$ cat src/rtl/tlcd_bus_scheduler.sv
// rtl/tlcd_bus_scheduler.sv - Text LCD bus owner: two-port round-robin write scheduler with HD44780 timing
module tlcd_bus_scheduler #(
  parameter int E_SETUP_CYC   = 2,
  parameter int E_HIGH_CYC    = 12,
  parameter int E_HOLD_CYC    = 2,
  parameter int CMD_WAIT_CYC  = 2000,
  parameter int LONG_WAIT_CYC = 82000
) (
  input  logic       CLK,
  input  logic       RST,
  input  logic       REQ0,
  input  logic       RS0,
  input  logic [7:0] DATA0,
  input  logic       LOCK0,
  output logic       ACK0,
  input  logic       REQ1,
  input  logic       RS1,
  input  logic [7:0] DATA1,
  input  logic       LOCK1,
  output logic       ACK1,
  output logic       BUSY,
  output logic       OWNER,
  output logic       TLCD_E,
  output logic       TLCD_RS,
  output logic       TLCD_RW,
  output logic [7:0] TLCD_DATA
);

  // The single down-counter must hold the largest phase length minus one.
  localparam int MAX_A   = (E_SETUP_CYC > E_HIGH_CYC) ? E_SETUP_CYC : E_HIGH_CYC;
  localparam int MAX_B   = (E_HOLD_CYC > CMD_WAIT_CYC) ? E_HOLD_CYC : CMD_WAIT_CYC;
  localparam int MAX_C   = (MAX_A > MAX_B) ? MAX_A : MAX_B;
  localparam int MAX_CYC = (MAX_C > LONG_WAIT_CYC) ? MAX_C : LONG_WAIT_CYC;
  localparam int CNT_W   = (MAX_CYC > 1) ? $clog2(MAX_CYC) : 1;

  localparam logic [CNT_W-1:0] SETUP_LD = CNT_W'(E_SETUP_CYC - 1);
  localparam logic [CNT_W-1:0] PULSE_LD = CNT_W'(E_HIGH_CYC - 1);
  localparam logic [CNT_W-1:0] HOLD_LD  = CNT_W'(E_HOLD_CYC - 1);
  localparam logic [CNT_W-1:0] CMD_LD   = CNT_W'(CMD_WAIT_CYC - 1);
  localparam logic [CNT_W-1:0] LONG_LD  = CNT_W'(LONG_WAIT_CYC - 1);

  typedef enum logic [2:0] {
    ST_IDLE,
    ST_SETUP,
    ST_PULSE,
    ST_HOLD,
    ST_WAIT
  } state_t;

  state_t           state_q, state_d;
  logic [CNT_W-1:0] cnt_q, cnt_d;
  logic             owner_q;
  logic             lock_q;
  logic             rs_q;
  logic [7:0]       data_q;

  logic             lock_eff;
  logic             elig0, elig1;
  logic             grant;
  logic             win;
  logic             long_cmd;
  logic             cnt_zero;

  assign cnt_zero  = (cnt_q == '0);
  // Clear display (01) and return home (02/03) need the long execution wait.
  assign long_cmd  = !rs_q && ((data_q == 8'h01) || (data_q == 8'h02) || (data_q == 8'h03));

  assign BUSY      = (state_q != ST_IDLE);
  assign OWNER     = owner_q;
  assign TLCD_E    = (state_q == ST_PULSE);
  assign TLCD_RS   = rs_q;
  assign TLCD_DATA = data_q;
  assign TLCD_RW   = 1'b0;

  // Arbitration: a held lock only counts while the owner still asserts its LOCK input.
  always_comb begin
    lock_eff = lock_q & (owner_q ? LOCK1 : LOCK0);
    elig0    = REQ0 & (!lock_eff | !owner_q);
    elig1    = REQ1 & (!lock_eff | owner_q);
    win      = (elig0 & elig1) ? ~owner_q : elig1;
  end

  // State and phase counter register.
  always_ff @(posedge CLK or posedge RST) begin
    if (RST) begin
      state_q <= ST_IDLE;
      cnt_q   <= '0;
    end else begin
      state_q <= state_d;
      cnt_q   <= cnt_d;
    end
  end

  // Next-state logic: each phase runs until the counter reaches zero, then reloads for the next.
  always_comb begin
    state_d = state_q;
    cnt_d   = cnt_q;
    grant   = 1'b0;
    ACK0    = 1'b0;
    ACK1    = 1'b0;
    case (state_q)
      ST_IDLE: begin
        if (elig0 | elig1) begin
          grant   = 1'b1;
          state_d = ST_SETUP;
          cnt_d   = SETUP_LD;
        end
      end
      ST_SETUP: begin
        if (cnt_zero) begin
          state_d = ST_PULSE;
          cnt_d   = PULSE_LD;
        end else begin
          cnt_d = cnt_q - CNT_W'(1);
        end
      end
      ST_PULSE: begin
        if (cnt_zero) begin
          state_d = ST_HOLD;
          cnt_d   = HOLD_LD;
        end else begin
          cnt_d = cnt_q - CNT_W'(1);
        end
      end
      ST_HOLD: begin
        if (cnt_zero) begin
          state_d = ST_WAIT;
          cnt_d   = long_cmd ? LONG_LD : CMD_LD;
        end else begin
          cnt_d = cnt_q - CNT_W'(1);
        end
      end
      ST_WAIT: begin
        if (cnt_zero) begin
          state_d = ST_IDLE;
          ACK0    = ~owner_q;
          ACK1    = owner_q;
        end else begin
          cnt_d = cnt_q - CNT_W'(1);
        end
      end
      default: begin
        state_d = ST_IDLE;
        cnt_d   = '0;
      end
    endcase
  end

  // Grant capture of owner, lock and byte; bus returns to zero when execution wait begins.
  always_ff @(posedge CLK or posedge RST) begin
    if (RST) begin
      owner_q <= 1'b1;
      lock_q  <= 1'b0;
      rs_q    <= 1'b0;
      data_q  <= 8'h00;
    end else begin
      if (grant) begin
        owner_q <= win;
        lock_q  <= win ? LOCK1 : LOCK0;
        rs_q    <= win ? RS1 : RS0;
        data_q  <= win ? DATA1 : DATA0;
      end else if ((state_q == ST_IDLE) && !lock_eff) begin
        lock_q <= 1'b0;
      end
      if ((state_q == ST_HOLD) && cnt_zero) begin
        rs_q   <= 1'b0;
        data_q <= 8'h00;
      end
    end
  end

endmodule

$ cat config.mk
export PLATFORM = ihp-sg13g2
export DESIGN_NAME = tlcd_bus_scheduler
export DESIGN_NICKNAME = d
export VERILOG_FILES = /design/src/rtl/tlcd_bus_scheduler.sv
export SDC_FILE = /design/constraint.sdc
export NUM_CORES = 1
export LEC_CHECK = 0
export ABC_AREA = 1
export BUFFER_PORTS_ARGS = -buffer_cell sg13g2_buf_4
export CELL_PAD_IN_SITES_DETAIL_PLACEMENT = 0
export CELL_PAD_IN_SITES_GLOBAL_PLACEMENT = 1
export CORE_MARGIN = 18
export CORE_UTILIZATION = 38
export DETAILED_ROUTE_END_ITERATION = 6
export PLACE_DENSITY_LB_ADDON = 0.15
export SYNTH_ARGS = -nofsm -noshare
export SYNTH_HDL_FRONTEND = slang
export SYNTH_SLANG_ARGS = --single-unit
$ cat constraint.sdc
create_clock -name CLK -period 1.6 [get_ports CLK]
set_input_delay 0.16 -clock CLK [delete_from_list [all_inputs] [get_ports CLK]]
set_output_delay 0.16 -clock CLK [all_outputs]
set_load 0.03 [all_outputs]
==> run metrics, run 1 <==
Synth Instances=241; area of the die=16,800 um2; cts bufs inserted=9; I/O pin count=39; kind of end point of the critical path=register; length of routed wiring on Metal2=4030 um; diode count=0; vias after detailed routing=1,997; Period minus WS final=1.90 ns; H-tree levels=3; average routed wire per standard cell=20.3 um; final worst clock skew=0.00588 ns; number of nets in the finished design=388; CP Max Fanout=2; die height=129 um; wire length of the first global-routing pass=12,400 um; final global-route overflow total=0; CP Capture Point=cnt_q[11]; proportion of layout cells with a drive suffix above 1=29.0%; Synth Net Count=265; max-cap violations=0; HP Class=input port to register; Final Max Slew Viols=0; GP Congestion=0.515; slew at the pin closest to its max-slew limit=0.245 ns; largest net degree at the start of global routing=9; number of fill cells=490; number of hold buffers added after CTS=0; clock latency on the worst-skew pair=0.22 ns; post-synth cell types=25; flip-flop and latch count after synthesis=31; count of clock tree sinks=31; portion of the post-synthesis area used by sequential elements=45.8%; n_taps=0; critical register-to-register path startpoint=cnt_q[0]; overall die width=129 um; first-iteration detailed-routing DRC count=99; Worst IR Drop VDD=9.10 mV; CTS clock-pin slew for the worst setup and hold paths=0.04 ns; synthesized area divided by synthesized cell count=13.8 um2; detailed-routing iteration count for the pre-antenna-repair pass=4; most frequent standard cell in the layout excluding fill and tap cells=buf_1; total count of hold-check failures in the final report=0; total negative slack=-6.93 ns; clock tree from TritonCTS=done; max-slew headroom at the worst pin=90.2%; result of the run=finished with violations; Highest Clock Rate=0.528 GHz; HPWL Detailed=5340 um; area growth from synthesis to final layout=45.3%; pins over their fanout limit=0; DRT antenna net count=0; initial cell density of the core=39.3%; failing checks=negative setup slack; length of routed Metal3 wiring=3280 um; setup slack of the most critical reg-to-reg path=-0.30 ns; category of the most critical setup path=register to register; cell total after placement=311; worst setup path startpoint=cnt_q[0]; Static Leak=258 nW; number of antenna violations at the first check in global routing=0; power density over the cells=340 nW/um2; count of input and output buffers=37; top layer used by detailed routing=Metal4; depth of the worst register-to-register path=20; number of standard cells in the layout, taps in and fillers out=369; pre-CTS WS=-0.132 ns; CP required=1.70 ns; total setup violations reported at the end of the flow=31; CP startpoint kind=register; core box area=8450 um2; clock root buffer=buf_4; number of placement rows=24; synth warn=1; CTS Buffer Depth=2; worst path arrival time=2.00 ns; Setup WS post-layout=-0.295 ns; RSZ-0062 raised after global routing=yes; number of DRC violations after detailed routing=0; Critical R2R Capture=cnt_q[11]; share of the clock period used by the worst path=118%; total detailed-routing wirelength=7510 um; via count of the first global-routing pass=2,138; wire length on Metal4=196 um; Total Routing Usage GR=6.78%; leading cell types in the layout, fill and taps excluded=buf_1 (70), buf_4 (47), inv_1 (36), nand2_1 (36), dfrbpq_1 (28); area of the mapped netlist=3320 um2; post-DR vias/cell=5.41
## registers in the layout, summed over array words and instances, names as in the netlist
register and flops:
TLCD_DATA 8, cnt_q 17, state_q 3, OWNER 1, TLCD_RS 1, lock_q 1
## final cells by class
cell class	instances	area (um2)	area share, %
inverter	39	234	4.86
sequential	31	1520	31.6
timing repair buffer	118	1250	25.9
tie	1	7.26	0.151
clock buffer	15	174	3.61
multi-input combinational	164	1630	33.8
clock inverter	1	5.44	0.113
## metrics by stage
stage / utilization, % / power (mW) / area [um2] / hold slack, ns
global placement: 49.2 / 1.20 / 4160 / 0.286
CTS: 56.0 / 1.65 / 4730 / 0.103
detailed placement: 49.2 / 1.20 / 4160 / 0.298
finish: 57.1 / 1.64 / 4820 / 0.112
global route: 57.1 / 1.70 / 4820 / 0.0953
floorplan: - / 1.13 / 3360 / 0.271
## logic make-up after synthesis
group,after synthesis,synth area share [%]
and+or+nand+nor,107,26.5
xor gates and xnor gates,7,3.06
DFF,31,45.8
other,1,0.219
buffers and inverters,45,8.91
AOI/OAI and AO/OA,50,15.5
## critical path, stage by stage (launching register included)
cell,delay [ns]
dfrbpq_2,0.19
nor2_2,0.06
nand4_1,0.15
nor3_2,0.13
buf_2,0.11
nand3_1,0.11
nor3_2,0.11
buf_1,0.09
buf_1,0.06
buf_1,0.06
buf_1,0.06
buf_1,0.06
buf_1,0.07
buf_2,0.07
buf_1,0.06
buf_1,0.06
buf_1,0.06
buf_1,0.07
nor2_1,0.04
o21ai_1,0.10
o21ai_1,0.07
## cell usage after synthesis (all sizes together)
cell type	instances	area [um2]
a21o	3	38.1
a221oi	9	131
nand4	4	43.5
nand3	10	90.7
nor3	13	140
inv	39	218
nor2	28	214
buf	6	78.0
o21ai	15	136
and2	1	9.07
nor2b	1	9.07
tielo	1	7.26
xor2	1	14.5
nand2	48	356
a21oi	22	200
a22oi	1	10.8
nand2b	2	18.1
dfrbpq	31	1520
xnor2	6	87.1
## worst min path at each step
stage                     cells past startpoint       start      endpoint  slack [ns]
final                                         3    DATA1[1]  TLCD_DATA[1]        0.11
after global routing                          3    DATA1[6]  TLCD_DATA[6]         0.1
after CTS                                     3    DATA1[1]  TLCD_DATA[1]        0.10
after detailed placement                      2  state_q[0]    state_q[0]        0.30
after global placement                        2   cnt_q[16]     cnt_q[16]        0.29
after floorplan                               2   cnt_q[16]     cnt_q[16]        0.27
## power by group
group	switching (mW)	total (mW)	internal (mW)
logic	0.0660	0.129	0.0633
registers	0.0103	1.06	1.05
clock network	0.198	0.448	0.249
## layer usage
layer	track usage [%]	up-vias
Metal3	10.5	40
Metal5	0	-
Metal1	-	1071
Metal4	0	0
Metal2	17.5	886
## repair_timing
action                                  4_1_cts  5_1_grt
setup buffers                                52        8
endpoints found under the setup margin       31       31
gates resized for setup                      18       22
pin swaps                                    14        7
Power figures use the tool's default switching activity.
==> run 2: changes to the inputs <==
==> constraint.sdc (replaced) <==
create_clock -name CLK -period 1.6 [get_ports CLK]
set_input_delay 0.32 -clock CLK [delete_from_list [all_inputs] [get_ports CLK]]
set_output_delay 0.32 -clock CLK [all_outputs]
set_load 0.03 [all_outputs]
==> run metrics, run 2 (synthesis results as in run 1) <==
proportion of layout cells with a drive suffix above 1=30.9%; HPWL Detailed=5370 um; CP Max Fanout=3; Setup WS post-layout=-0.310 ns; largest reg by FF count=cnt_q; crit-path most repeated cell=nor3_2; Static Leak=254 nW; Worst IR Drop VDD=4.64 mV; leading cell types in the layout, fill and taps excluded=buf_1 (58), buf_4 (47), inv_1 (38), nand2_1 (32), dfrbpq_1 (29); number of flip-flops in the largest register=17; CP required=1.28 ns; number of antenna violations at the first check in global routing=0; count of clock tree sinks=31; Period minus WS final=1.91 ns; number of hold buffers added after CTS=0; average routed wire per standard cell=20.2 um; number of placement rows=24; area of the die=16,800 um2; HP Class=input port to register; vias after detailed routing=1,873; worst stage delay on the critical path=0.19 ns; initial cell density of the core=39.3%; overall die width=129 um; Final Hold Slack=0.271 ns; max-cap violations=0; share of the clock period used by the worst path=119%; CP startpoint kind=register; area growth from synthesis to final layout=45.3%; final global-route overflow total=0; slew at the pin closest to its max-slew limit=0.292 ns; result of the run=finished with violations; part of the total power dissipated in sequential elements=64.7%; total negative slack=-5.56 ns; pins over their fanout limit=0; final worst clock skew=0.00590 ns; clock tree from TritonCTS=done; total setup violations reported at the end of the flow=31; first-iteration detailed-routing DRC count=108; most frequent standard cell in the layout excluding fill and tap cells=buf_1; RSZ-0062 raised after global routing=yes; DRT antenna net count=0; count of input and output buffers=37; number of nets in the finished design=375; post-DR vias/cell=5.26; Cell Int Power=1.36 mW; slowest library cell on the worst path=dfrbpq_2; number of DRC violations after detailed routing=0; cts bufs inserted=9; via count of the first global-routing pass=2,015; largest net degree at the start of global routing=9; total count of hold-check failures in the final report=0; Highest Clock Rate=0.524 GHz; kind of end point of the critical path=primary output; clock root buffer=buf_4; category of the most critical setup path=register to primary output; part of the total power dissipated in the clock network=27.3%; Psw=0.274 mW; portion of total power attributed to combinational logic=8.0%; max-slew headroom at the worst pin=88.4%; worst path arrival time=1.59 ns; switching share of power=16.8%; I/O pin count=39; number of fill cells=512; detailed-routing iteration count for the pre-antenna-repair pass=4; CTS Buffer Depth=2; core box area=8450 um2; n_taps=0; CTS clock-pin slew for the worst setup and hold paths=0.04 ns; Final Max Slew Viols=0; Total Routing Usage GR=6.56%; diode count=0; clock latency on the worst-skew pair=0.23 ns; Power, Total=1.64 mW; critical path cell sequence=nor2_2 -> nand4_1 -> nor3_2 -> nand4_1 -> nor3_2 -> nand3_1 -> nor3_2 -> nand3_1 -> buf_4 -> nor2_2 -> buf_8; H-tree levels=3; power density over the cells=340 nW/um2; failing checks=negative setup slack; total detailed-routing wirelength=7190 um; wire length of the first global-routing pass=11,900 um; die height=129 um; GP Congestion=0.538
-- run 2: changes by cell type in the layout (fill, tap and decap cells not counted), moves of 2 or more --
| cell | change |
|---|---|
| nand2_1 | -4 |
| inv_1 | +2 |
| nand2_2 | +4 |
| buf_8 | +3 |
| a21oi_2 | -2 |
| buf_2 | -5 |
| inv_2 | -2 |
| nor2_2 | +5 |
| buf_1 | -12 |
| nor2_1 | -5 |
| a21oi_1 | +2 |
-- run 2: cell type report --
type | instances | area [um2] | share of cell area (%)
multi-input combinational | 164 | 1650 | 34.2
sequential | 31 | 1520 | 31.6
timing repair buffer | 105 | 1230 | 25.6
inverter | 39 | 230 | 4.78
clock buffer | 15 | 174 | 3.61
tie | 1 | 7.26 | 0.151
clock inverter | 1 | 5.44 | 0.113
-- run 2: final timing paths --
| check | start | endpoint | slack, ns | cells after the start |
|---|---|---|---|---|
| hold reg to reg | cnt_q[16] | cnt_q[16] | 0.30 | 2 |
| hold / removal | RS1 | TLCD_RS | 0.27 | 3 |
| min in group asynchronous | RST | cnt_q[11] | 0.46 | 2 |
| setup reg to reg | cnt_q[0] | TLCD_DATA[1] | -0.21 | 14 |
| max in group asynchronous | RST | cnt_q[0] | 0.85 | 3 |
| setup / recovery | cnt_q[0] | ACK1 | -0.31 | 11 |
-- run 2: repair_timing --
action	4_1_cts	5_1_grt
setup buffers	43	7
endpoints found under the setup margin	31	31
pin swaps	15	11
resized for setup	17	20
endpoints found under the hold margin	0	0
-- run 2: metrics by stage --
| stage | instance area, um2 | std cells | util [%] | worst slack, ns |
|---|---|---|---|---|
| floorplan | 3370 | 241 | - | -0.264 |
| global placement | 4240 | 315 | 50.2 | -0.117 |
| detailed placement | 4240 | 315 | 50.2 | -0.144 |
| CTS | 4720 | 358 | 55.8 | -0.328 |
| global route | 4820 | 356 | 57.1 | -0.527 |
| finish | 4820 | 356 | 57.1 | -0.310 |
-- run 2: worst max-delay path: cells and delay by family (launching register included) --
| family | cells | cell delay, ns |
|---|---|---|
| flip-flops | 1 | 0.19 |
| AND/OR/NAND/NOR | 9 | 0.98 |
| buffers and inverters | 2 | 0.20 |
-- run 2: power by group through the flow --
stage | clock [mW] | sequential, mW | combinational, mW
finish | 0.447 | 1.06 | 0.131
global route | 0.493 | 1.06 | 0.143
global placement | 0 | 1.07 | 0.133
CTS | 0.458 | 1.06 | 0.133
detailed placement | 0 | 1.07 | 0.133
floorplan | 0 | 1.09 | 0.0423
-- run 2: per-layer routing --
metal | vias to the layer above | GRT usage (%) | wire [um]
Metal5 | - | 0 | 17
Metal4 | 3 | 0 | 121
Metal3 | 32 | 10.1 | 2960
Metal2 | 792 | 17.0 | 4090
Metal1 | 1046 | - | -
==> run 3: changes to the inputs <==
ABC_AREA = 0   (was 1)
CORE_UTILIZATION = 40   (was 38)
MAX_ROUTING_LAYER = Metal4   (was unset)
==> run metrics, run 3 <==
result of the run=finished clean; overall die width=129 um; clock tree from TritonCTS=done; via count of the first global-routing pass=1,835; top cells by instance count after synthesis=o21ai_1 (34), dfrbpq_1 (31), nor2_1 (26); synth warn=1; Worst IR Drop VDD=5.97 mV; cell total after placement=279; area of the mapped netlist=3430 um2; area taken by multi-input logic gates=1790 um2; CTS clock-pin slew for the worst setup and hold paths=0.04 ns; first-iteration detailed-routing DRC count=95; pre-CTS WS=0.134 ns; depth of the worst register-to-register path=9; n_taps=0; HPWL Detailed=5320 um; most frequent cell after synthesis=o21ai_1; detailed-routing iteration count for the pre-antenna-repair pass=4; Power, Total=1.46 mW; post-synth cell types=30; average routed wire per standard cell=22.8 um; total detailed-routing wirelength=6820 um; final worst clock skew=0.00530 ns; Cell Int Power=1.25 mW; largest net degree at the start of global routing=9; number of flip-flops in the largest register=17; I/O pin count=39; most area-hungry cell type in the Yosys netlist=dfrbpq_1; RSZ-0062 raised after global routing=yes; number of placement rows=24; flip-flop and latch count after synthesis=31; slew at the pin closest to its max-slew limit=0.352 ns; Static Leak=272 nW; main area contributors after synthesis=dfrbpq_1 (44%), mux2_1 (10%), o21ai_1 (9.0%); DRT antenna net count=0; CTS Buffer Depth=2; Psw=0.204 mW; critical path cell sequence=or3_1 -> nor4_2 -> nand2_2 -> nor3_2 -> buf_4; pins over their fanout limit=0; Setup WS post-layout=0.0709 ns; number of standard cells in the layout, taps in and fillers out=299; worst stage delay on the critical path=0.22 ns; count of clock tree sinks=31; Final Max Slew Viols=0; CP startpoint kind=register; final global-route overflow total=0; number of antenna violations at the first check in global routing=0; worst setup path startpoint=cnt_q[11]; setup slack of the most critical reg-to-reg path=0.13 ns; max-cap violations=0; synthesized area divided by synthesized cell count=15.3 um2; area growth from synthesis to final layout=27.9%; HP Class=register to register; category of the most critical setup path=register to primary output; slowest library cell on the worst path=dfrbpq_1; area taken by flip-flops and latches=1520 um2; cts bufs inserted=9; area share of the leading cell type in the synthesized netlist=44.3%; core box area=8360 um2; count of input and output buffers=37; proportion of layout cells with a drive suffix above 1=22.1%; largest reg by FF count=cnt_q; vias after detailed routing=1,800; portion of the post-synthesis area used by sequential elements=44.3%; Period minus WS final=1.53 ns; part of the total power dissipated in sequential elements=68.8%; number of DRC violations after detailed routing=0; part of the total power dissipated in the clock network=26.4%; most frequent standard cell in the layout excluding fill and tap cells=buf_4; power density over the cells=332 nW/um2; max-slew headroom at the worst pin=86.0%; diode count=0; number of fill cells=503; GP Congestion=0.640; critical register-to-register path startpoint=cnt_q[9]; die height=129 um; total setup violations reported at the end of the flow=0; initial cell density of the core=41.0%; CP required=1.28 ns; CP Capture Point=ACK1; number of hold buffers added after CTS=0; switching share of power=14.0%; wire length of the first global-routing pass=11,200 um; area of the die=16,500 um2; leading cell types in the layout, fill and taps excluded=buf_4 (47), o21ai_1 (34), dfrbpq_1 (31), buf_1 (27), nor2_1 (25); H-tree levels=3; kind of end point of the critical path=primary output; most used flip-flop cell after synthesis=dfrbpq_1; share of the clock period used by the worst path=95.6%; post-DR vias/cell=6.02; number of nets in the finished design=324; total count of hold-check failures in the final report=0; clock root buffer=buf_4; worst path arrival time=1.21 ns; Total Routing Usage GR=8.50%; Highest Clock Rate=0.654 GHz; Critical R2R Capture=cnt_q[13]; Synth Net Count=248; portion of total power attributed to combinational logic=4.8%; clock latency on the worst-skew pair=0.22 ns; CP Max Fanout=6; Synth Instances=224
-- run 3: changes by cell type after synthesis, sizes merged, moves of 8 or more --
cell / before / now
nand2: 48 / 12
and2: 1 / 12
mux2: 0 / 19
inv: 39 / 14
a221oi: 9 / 1
o21ai: 15 / 34
-- run 3: worst min path at each step --
stage               from   endpoint  slack [ns]  cells past startpoint
2_1_floorplan  cnt_q[13]  cnt_q[13]        0.27                      2
3_3_place_gp    cnt_q[4]   cnt_q[4]        0.28                      2
3_5_place_dp    cnt_q[4]   cnt_q[4]        0.29                      2
4_1_cts         cnt_q[4]   cnt_q[4]        0.30                      2
5_1_grt         cnt_q[4]   cnt_q[4]        0.33                      2
6_report        cnt_q[4]   cnt_q[4]        0.30                      2
-- run 3: final cells by class --
type,count,area share [%]
multi-input cells,170,40.7
clock inverters,1,0.124
tie cells,1,0.165
inverters,14,1.74
clock buffers,9,2.98
repair buffers,73,19.7
flip-flops and latches,31,34.6
-- run 3: cells by family after synthesis --
group | Yosys count | share of synthesized area, %
AOI/OAI and AO/OA | 60 | 16.7
xor gates and xnor gates | 2 | 0.846
buffers and inverters | 22 | 4.60
DFF | 31 | 44.3
muxes | 19 | 10.0
other | 1 | 0.212
and+or+nand+nor | 89 | 23.3
-- run 3: timing repair --
item / in CTS / in global routing
pin swaps: 3 / 6
gates resized for setup: 2 / 8
setup endpoints to repair: 2 / 13
setup buffers: 2 / 8
-- run 3: power groups by stage --
stage / combinational, mW / sequential (mW) / clock, mW
3_5_place_dp: 0.0704 / 1.01 / 0
3_3_place_gp: 0.0704 / 1.01 / 0
5_1_grt: 0.0757 / 1.00 / 0.436
6_report: 0.0700 / 1.00 / 0.385
4_1_cts: 0.0706 / 1.00 / 0.399
2_1_floorplan: 0.0311 / 1.01 / 0
-- run 3: metrics by stage --
stage,util (%),hold WS [ns],cell area (um2),setup TNS [ns]
finish,52.5,0.298,4390,0
global route,52.5,0.334,4390,-0.104
CTS,51.2,0.302,4280,0
detailed placement,49.2,0.291,4120,0
global placement,49.2,0.283,4120,0
floorplan,-,0.268,3430,0
-- run 3: worst max-delay path: cells and delay by family (launching register included) --
family | cells | cell delay (ns)
flip-flops | 1 | 0.22
buffers and inverters | 1 | 0.13
AND/OR/NAND/NOR | 4 | 0.65
-- run 3: routing by layer --
| layer | GRT usage, % | wire length, um | vias to the layer above |
|---|---|---|---|
| Metal3 | 9.28 | 2830 | 51 |
| Metal1 | - | - | 959 |
| Metal5 | - | 0 | - |
| Metal4 | 0 | 221 | 0 |
| Metal2 | 16.0 | 3770 | 790 |
